`src/rtl/usb_sample_player.sv`:
```
// USB sample player: FWFT word FIFO feeding a byte unpacker that emits signed
// 8-bit samples at a programmable rate, with underrun/overflow statistics.
module usb_sample_player #(
    parameter int DEPTH_LOG2  = 6,
    parameter int PRIME_WORDS = 4,
    parameter int DIV_WIDTH   = 16
) (
    input  logic                  clk,
    input  logic                  reset,
    input  logic                  enable,
    input  logic [DIV_WIDTH-1:0]  rate_div,
    input  logic                  underrun_mode,
    input  logic                  clear_stats,
    input  logic [31:0]           usb_rd_data,
    input  logic                  usb_rd_data_valid,
    output logic                  usb_rd_full,
    output logic [7:0]            sample_out,
    output logic                  sample_valid,
    output logic [DEPTH_LOG2:0]   level,
    output logic [31:0]           underrun_count,
    output logic                  overflow,
    output logic [1:0]            state_dbg
);

    localparam int DEPTH = 2 ** DEPTH_LOG2;
    localparam logic [DEPTH_LOG2:0] FULL_LEVEL  = (DEPTH_LOG2 + 1)'(DEPTH);
    localparam logic [DEPTH_LOG2:0] PRIME_LEVEL = (DEPTH_LOG2 + 1)'(PRIME_WORDS);

    typedef enum logic [1:0] {
        IDLE    = 2'd0,
        PRIME   = 2'd1,
        PLAY    = 2'd2,
        STARVED = 2'd3
    } state_t;

    state_t                 state_q, state_d;
    logic [DIV_WIDTH-1:0]   count_q, count_d;
    logic [1:0]             byte_idx_q, byte_idx_d;
    logic [31:0]            hold_q, hold_d;
    logic [7:0]             sample_q, sample_d;
    logic                   valid_q, valid_d;
    logic [DEPTH_LOG2-1:0]  wr_ptr_q, wr_ptr_d;
    logic [DEPTH_LOG2-1:0]  rd_ptr_q, rd_ptr_d;
    logic [DEPTH_LOG2:0]    level_q, level_d;
    logic                   full_q, full_d;
    logic [31:0]            underrun_count_q, underrun_count_d;
    logic                   overflow_q, overflow_d;

    logic [31:0] mem_q [DEPTH];
    logic [31:0] head;
    logic        wr_en;
    logic        pop;
    logic        ur_inc;
    logic        fifo_empty;

    assign head       = mem_q[rd_ptr_q];
    assign fifo_empty = (level_q == '0);
    // Acceptance uses the registered full flag, so a same-cycle pop never rescues a write.
    assign wr_en      = usb_rd_data_valid && !full_q;

    always_comb begin
        state_d    = state_q;
        count_d    = count_q;
        byte_idx_d = byte_idx_q;
        hold_d     = hold_q;
        sample_d   = sample_q;
        valid_d    = 1'b0;
        pop        = 1'b0;
        ur_inc     = 1'b0;
        if (!enable) begin
            state_d    = IDLE;
            count_d    = '0;
            byte_idx_d = 2'd0;
            sample_d   = 8'd0;
        end else begin
            case (state_q)
                IDLE: begin
                    state_d    = PRIME;
                    count_d    = '0;
                    byte_idx_d = 2'd0;
                    sample_d   = 8'd0;
                end
                PRIME: begin
                    if (level_q >= PRIME_LEVEL) state_d = PLAY;
                end
                PLAY: begin
                    if (count_q == '0) begin
                        count_d = rate_div;
                        valid_d = 1'b1;
                        if (byte_idx_q == 2'd0) begin
                            if (!fifo_empty) begin
                                pop        = 1'b1;
                                hold_d     = head;
                                sample_d   = head[7:0];
                                byte_idx_d = 2'd1;
                            end else begin
                                sample_d = underrun_mode ? sample_q : 8'd0;
                                ur_inc   = 1'b1;
                                count_d  = '0;
                                state_d  = STARVED;
                            end
                        end else begin
                            sample_d   = hold_q[{byte_idx_q, 3'b000} +: 8];
                            byte_idx_d = byte_idx_q + 2'd1;
                        end
                    end else begin
                        count_d = count_q - DIV_WIDTH'(1);
                    end
                end
                STARVED: begin
                    count_d = '0;
                    if (level_q >= PRIME_LEVEL) state_d = PLAY;
                end
                default: state_d = IDLE;
            endcase
        end
    end

    always_comb begin
        wr_ptr_d = wr_en ? wr_ptr_q + DEPTH_LOG2'(1) : wr_ptr_q;
        rd_ptr_d = pop ? rd_ptr_q + DEPTH_LOG2'(1) : rd_ptr_q;
        case ({wr_en, pop})
            2'b10:   level_d = level_q + (DEPTH_LOG2 + 1)'(1);
            2'b01:   level_d = level_q - (DEPTH_LOG2 + 1)'(1);
            default: level_d = level_q;
        endcase
        full_d = (level_d == FULL_LEVEL);

        underrun_count_d = underrun_count_q;
        if (clear_stats) begin
            underrun_count_d = '0;
        end else if (ur_inc && (underrun_count_q != 32'hFFFF_FFFF)) begin
            underrun_count_d = underrun_count_q + 32'd1;
        end
        overflow_d = clear_stats ? 1'b0 : (overflow_q | (usb_rd_data_valid & full_q));
    end

    always_ff @(posedge clk or posedge reset) begin
        if (reset) begin
            state_q          <= IDLE;
            count_q          <= '0;
            byte_idx_q       <= 2'd0;
            hold_q           <= '0;
            sample_q         <= '0;
            valid_q          <= 1'b0;
            wr_ptr_q         <= '0;
            rd_ptr_q         <= '0;
            level_q          <= '0;
            full_q           <= 1'b0;
            underrun_count_q <= '0;
            overflow_q       <= 1'b0;
        end else begin
            state_q          <= state_d;
            count_q          <= count_d;
            byte_idx_q       <= byte_idx_d;
            hold_q           <= hold_d;
            sample_q         <= sample_d;
            valid_q          <= valid_d;
            wr_ptr_q         <= wr_ptr_d;
            rd_ptr_q         <= rd_ptr_d;
            level_q          <= level_d;
            full_q           <= full_d;
            underrun_count_q <= underrun_count_d;
            overflow_q       <= overflow_d;
        end
    end

    // Storage needs no reset: emptiness is defined entirely by the pointers and level.
    always_ff @(posedge clk) begin
        if (wr_en) mem_q[wr_ptr_q] <= usb_rd_data;
    end

    assign usb_rd_full    = full_q;
    assign sample_out     = sample_q;
    assign sample_valid   = valid_q;
    assign level          = level_q;
    assign underrun_count = underrun_count_q;
    assign overflow       = overflow_q;
    assign state_dbg      = state_q;

endmodule

```
`config.mk`:
```
export PLATFORM = ihp-sg13g2
export DESIGN_NAME = usb_sample_player
export DESIGN_NICKNAME = d
export VERILOG_FILES = /design/src/rtl/usb_sample_player.sv
export SDC_FILE = /design/constraint.sdc
export NUM_CORES = 2
export LEC_CHECK = 0
export BUFFER_PORTS_ARGS = -buffer_cell sg13g2_buf_2
export CAP_MARGIN = 30
export CORE_ASPECT_RATIO = 2
export CORE_MARGIN = 20
export CORE_UTILIZATION = 61
export DETAILED_ROUTE_END_ITERATION = 7
export GPL_TIMING_DRIVEN = 0
export PLACE_DENSITY = 0.91
export SLEW_MARGIN = 15
export SYNTH_ARGS = -nofsm -noshare
export SYNTH_HDL_FRONTEND = slang
export SYNTH_SLANG_ARGS = --single-unit
```
`constraint.sdc`:
```
create_clock -name clk -period 3.8 [get_ports clk]
set_clock_uncertainty 0.1 [all_clocks]
set_input_delay 0.38 -clock clk [delete_from_list [all_inputs] [get_ports clk]]
set_output_delay 0.38 -clock clk [all_outputs]
set_load 0.02 [all_outputs]
```
======== Yosys cells after proc, flatten, opt, wreduce, memory -nomap -nowiden ========
Memory sizes are Yosys's and may differ from the RTL's.
Cells that the tools add are included.
word-level totals
  word-level logic and storage cells ...... 95
  input port bits ......................... 54
  RAM bits ................................ 2,048
  memories kept ........................... 1
  bits in registers ....................... 114
  output and inout bits ................... 52
operators by class
  muxes and demuxes ....................... 41
  reductions and logical operators ........ 14
  bitwise logic cells ..................... 3
  shift-type cells ........................ 1
  add/subtract/negate cells ............... 7
  equal/unequal tests ..................... 15
  order comparisons ....................... 1
memories
  memory  words  bits a word  read ports  clocked after Yosys merged registers in  write ports  line  source
  mem_q   64     32           1           0                                        1            49    logic [31:0] mem_q [DEPTH];
operator list
  kind                                                 number
  two-way mux 16 bit                                   4
  two-way mux 32 bit                                   2
  two-way mux 8 bit                                    5
  adder 32 x 1 -> 32 bit, second input constant        1
  != test 32 bit, second input constant                1
  case mux 16 bit (2 select lines)                     1
  variable part select 32 x 6 -> 8 bit                 1
  two-way mux 2 bit                                    9
  zero test 16 bit                                     1
  two-way mux 1 bit                                    16
  case mux 8 bit (2 select lines)                      1
  subtractor 16 x 1 -> 16 bit, second input constant   1
  case mux 7 bit (2 select lines)                      1
  adder 6 x 1 -> 6 bit, second input constant          2
  != test 3 bit, second input constant                 3
  adder 7 x 1 -> 7 bit, second input constant          1
  == test 7 bit, second input constant                 1
  >= comparator 7 x 3 -> 1 bit, second input constant  1
  zero test 7 bit                                      1
  subtractor 7 x 1 -> 7 bit, second input constant     1
  == test 2 bit, second input constant                 3
  != test 3 x 2 -> 1 bit, second input constant        2
  case mux 2 bit (3 select lines)                      1
  AND reduction 3 bit                                  2
  16 further kinds                                     20

======== Logic depth before layout (Yosys ltp) ========
  depth in word-level cells ............... 9
  mapped depth ............................ 12
  depth with buffers taken out ............ 7

======== Worst setup path after synthesis ========
Ideal clock, no wire load.
  path type ............................... flip-flop to flip-flop
  from .................................... reg level_q[2] (netlist: level[2])
  to ...................................... reg full_q (netlist: usb_rd_full)
  clock period less this slack ............ 1.660 ns
  buffers on the path ..................... 4
  stages on the path, launching flop included .. 12
  arrival time ............................ 1.425 ns
  data required time ...................... 3.565 ns
  setup time .............................. 0.135 ns
  path slack .............................. 2.140 ns
  cell sequence ........................... dfrbpq_1 buf_4 or3_1 buf_2 o21ai_1 buf_2 or4_1 buf_4 nor4_2 mux2_1 xor2_1 nor4_2
between the ends
  cells in the longest elaborated chain, start to end .. 9
  elaborated cells on any way between the ends .. 12
  classes of those cells .................. 2 x add/sub; 3 x eq/ne; 6 x mux; 1 x reduce/logical
ends and longest elaborated chain
  what                                                     line  source
  start: declaration                                       44    logic [DEPTH_LOG2:0] level_q, level_d;
  start signal: assignment                                 161   level_q <= level_d;
  zero test 7 bit                                          57    assign fifo_empty = (level_q == '0);
  two-way mux 1 bit                                        91    if (!fifo_empty) begin
  two-way mux 1 bit                                        90    if (byte_idx_q == 2'd0) begin
  two-way mux 1 bit                                        87    if (count_q == '0) begin
  two-way mux 1 bit                                        76    case (state_q)
  two-way mux 1 bit                                        70    if (!enable) begin
  == test 2 x 1 -> 1 bit or == test 2 bit (tied branches)  122   case ({wr_en, pop})
  case mux 7 bit (2 select lines) *                        122
  via level_d[5]                                           44
  == test 7 bit *                                          127   full_d = (level_d == FULL_LEVEL);
  via full_d                                               45    logic full_q, full_d;
  end signal: assignment                                   162   full_q <= full_d;
  end: declaration                                         45
The timed path passes the listed nets; every way through them passes the cells marked *.
A chain may end at the register's enable or synchronous reset.

======== Worst setup path in the final report ========
  from .................................... reg rd_ptr_q[5]
  to ...................................... reg hold_q[26]
between the ends
  cells in the longest elaborated chain, start to end .. 1
ends and longest elaborated chain
  what                       line  source
  start: declaration         43    logic [DEPTH_LOG2-1:0] rd_ptr_q, rd_ptr_d;
  start signal: assignment   160   rd_ptr_q <= rd_ptr_d;
  memory read (64 x 32 bit)  -
  end signal: assignment     156   hold_q <= hold_d;
  end: declaration           39    logic [31:0] hold_q, hold_d;
Every way passes these cells.

==> results.md <==
- Result of the run: complete, but fails checks
- Violations in the final reports: negative setup slack
- Initial antenna violation count: 3
- Slew Limit Fails: 0
- Number of search-and-repair iterations in the first detailed-routing pass: 8
- Top fanout value on the critical path: 8
- Max VDD drop: 6.23 mV
- Proportion of layout cells with a drive suffix above 1: 10.1%
- Crit path time final: 4.05 ns
- Count of input and output buffers: 71
- Reg2Reg Capture Point: hold_q[26]
- Number of top-level pins: 106
- Vertical die dimension: 811 µm
- Average footprint of a synthesized cell: 27.8 µm²
- Finished layout cell area: 220,000 µm²
- Endpoint class of the critical path: flop
- Tightest Pin Transition: 0.965 ns
- Via-to-Cell Ratio: 8.88
- Startpoint-to-endpoint class of the critical path: reg -> reg
- Distinct cell type count after synthesis: 38
- Fraction of the yosys area taken by sequential cells: 58.3%
- CP Data Required Time: 3.98 ns
- Number of hold violations in the final report: 0
- Largest net degree at the start of global routing: 9
- Length in cells of the worst reg-to-reg path: 12
- Via count of the first global-routing pass: 76,300
- Worst skew pair latency: 0.45 ns
- Post-detailed-placement half-perimeter wirelength: 487,000 µm
- Clock-pin slew reported for the worst setup and hold paths after clock tree synthesis: 0.03 ns
- Worst reg2reg path startpoint: rd_ptr_q[5]
- Internal power summed over all cells: 68.1 mW
- Final instance count without filler cells: 9,703
- Post-route antenna net violation count: 0
- Reported max-cap violation count: 0
- Aggregate routed wire length: 717,000 µm
- Setup repair after global routing missed its margin: no
- WL/cell: 73.9 µm
- Routability Congestion: 0.624
- Cell area after synthesis: 181,000 µm²
- Clock sink count: 2,154
- Worst R2R Setup Slack: -0.25 ns
- Core area: 295,000 µm²
- Leakage power total: 6780 nW
- Overall Power: 92.7 mW
- GRT Util Overall: 25.5%
- Bufs on Longest Clock Path: 4
- Portion of total power attributed to the clock network: 25.0%
- Slew Limit Headroom: 61.5%
- Number of buffers created by CTS: 343
- Clock Tree Root: sg13g2_buf_16
- Tapcell count: 0
- # placed instances: 9,285
- Number of H-tree branching levels: 6
- Final critical-path setup slack: -0.251 ns
- Via Count: 86,200
- Signed area change from the synthesized netlist to the final layout: 21.5%
- Post-CTS setup repair buffer count: 0
- Critical hold path startpoint: usb_rd_data[27]
- Achievable Freq: 247 MHz
- Final Cycle Share: 107%
- GR Overflow Total: 0
- Net total in the final layout: 9,707
- Worst min-delay path category: in -> reg
- Placed Instance Area: 202,000 µm²
- Endpoint with the worst hold slack: mem_q[35][27]
- Residual DRC count: 0
- Initial Util: 61.3%
- Net switching fraction of the power: 26.5%
- Arrival time of data at the critical path endpoint: 4.23 ns
- Cell row count: 203
- Chip Width: 425 µm
- Synth Register Bits: 2,154
- Iteration-0 DRC Markers: 15,100
- Post-Route Hold Slack: 0.151 ns
- # setup viols final: 19
- Warnings from Yosys: 1
- PwrDens: 421 nW/µm²
- Cells after Synth: 6,520
- CTS tree: built
- Final sum of negative setup slack: -1.82 ns
- Sequential Power Share: 48.4%
- WHS Path Cells: 3
- Relative contribution of combinational cells to total power: 26.7%
- Launching element type of the critical path: flop
- Pins over their fanout limit: 0
- First-pass GRT wire length: 909,000 µm
- Total die area: 345,000 µm²
- Reported net switching power: 24.6 mW
[Yosys cell counts, drive strengths merged]
cell	n	area, µm²
dfrbpq	2154	106000
or3	4	50.8
o21ai	102	925
and3	7	88.9
a21oi	59	535
inv	42	230
a221oi	45	653
nand4	18	196
buf	800	7400
nand2b	67	608
tiehi	1	7.26
mux2	2093	38000
nand2	92	671
a22oi	87	944
or2	16	145
nor3	35	354
nor2	165	1210
nor2b	23	212
and4	3	43.5
xnor2	44	639
nand3	31	281
mux4	566	21600
xor2	5	72.6
a21o	18	229
nor4	21	327
and2	19	174
or4	3	43.5
[repair_timing]
action	CTS	global route
gates cloned	0	0
endpoints found under the hold margin	20	0
gates resized for setup	8	9
setup endpoints to repair	21	15
hold buffers	19	0
[cells in the final DEF (no fill, tap or decap), types with 3 or more instances in the layout]
cell,count
sg13g2_and4_1,3
sg13g2_and2_1,18
sg13g2_or3_1,4
sg13g2_nand3_1,31
sg13g2_nand2_1,91
sg13g2_nor2_2,3
sg13g2_o21ai_1,102
sg13g2_a22oi_1,87
sg13g2_buf_1,957
sg13g2_and3_1,7
sg13g2_or4_1,3
sg13g2_nor3_1,30
sg13g2_mux2_1,2093
sg13g2_a221oi_1,45
sg13g2_inv_1,41
sg13g2_buf_2,429
sg13g2_buf_16,395
sg13g2_nand4_1,18
sg13g2_nor4_2,9
sg13g2_dfrbpq_1,2154
sg13g2_nor2_1,162
sg13g2_dlygate4sd3_1,19
sg13g2_buf_8,48
sg13g2_a21oi_1,59
sg13g2_mux4_1,566
sg13g2_nand2b_1,67
sg13g2_xor2_1,5
sg13g2_xnor2_1,44
sg13g2_nor2b_1,22
sg13g2_nor3_2,5
sg13g2_or2_1,16
sg13g2_buf_4,87
sg13g2_nor4_1,12
sg13g2_a21o_1,18
sg13g2_tiehi,2048
[worst max-delay path, stage by stage (launching register included)]
cell,delay (ns)
sg13g2_dfrbpq_1,0.17
sg13g2_buf_4,0.12
sg13g2_buf_1,0.38
sg13g2_inv_1,0.16
sg13g2_buf_4,0.18
sg13g2_buf_1,0.33
sg13g2_buf_4,0.25
sg13g2_buf_1,0.57
sg13g2_buf_2,0.36
sg13g2_buf_2,0.40
sg13g2_mux4_1,0.36
sg13g2_a21oi_1,0.24
sg13g2_a221oi_1,0.20
[final cells by class]
cell class,count,area (µm²)
plain buffers,800,7400
diodes,1,5.44
tie cells,2048,14900
fillers,9228,75400
flip-flops and latches,2154,106000
inverters,42,230
repair buffers,741,6190
clock buffers,394,17900
multi-input cells,3523,67900
[sequential cells by signal, summed over array words and instances, names as in the netlist, 2 cells and up]
signal          flops
mem_q            2048
underrun_count     32
hold_q             24
count_q            16
sample_out          8
level               7
rd_ptr_q            6
wr_ptr_q            6
byte_idx_q          2
state_dbg           2
[per-layer routing]
layer	wire, µm	part of all wire (%)	global-route usage, %
Metal5	13300	1.9	0.151
Metal2	277000	39	55.9
Metal3	217000	30	27.9
Metal4	210000	29	23.2
[worst max path at each step]
stage          slack [ns]            end        start
5_1_grt             0.004     hold_q[26]  rd_ptr_q[5]
3_3_place_gp         0.40     hold_q[29]        reset
4_1_cts              0.01     hold_q[26]  rd_ptr_q[0]
3_5_place_dp        -0.63     hold_q[24]  rd_ptr_q[2]
2_1_floorplan        1.29  byte_idx_q[0]        reset
6_report            -0.25     hold_q[26]  rd_ptr_q[5]
[cell families (layout without fill, tap and decap cells)]
group / after synthesis / after routing / synth area share [%]
AOI/OAI and AO/OA: 311 / 311 / 1.81
xor gates and xnor gates: 49 / 49 / 0.393
buffers and inverters: 842 / 1977 / 4.21
DFF: 2154 / 2154 / 58.3
muxes: 2659 / 2659 / 32.9
other: 1 / 2049 / 0.00401
and+or+nand+nor: 504 / 504 / 2.43
[metrics by stage]
stage | util (%) | worst slack, ns
2_1_floorplan | - | 1.29
3_3_place_gp | 66.6 | 0.396
3_5_place_dp | 68.3 | -0.628
4_1_cts | 74.4 | 0.0105
5_1_grt | 74.5 | 0.00448
6_report | 74.5 | -0.251
[power by group through the flow]
stage,Sequential (mW),Combinational [mW],Clock (mW)
3_5_place_dp,44.0,22.1,0
5_1_grt,44.9,24.4,23.4
4_1_cts,44.1,22.8,22.2
2_1_floorplan,42.8,14.2,0
3_3_place_gp,43.5,19.9,0
6_report,44.8,24.7,23.2
Power figures use the tool's default switching activity.
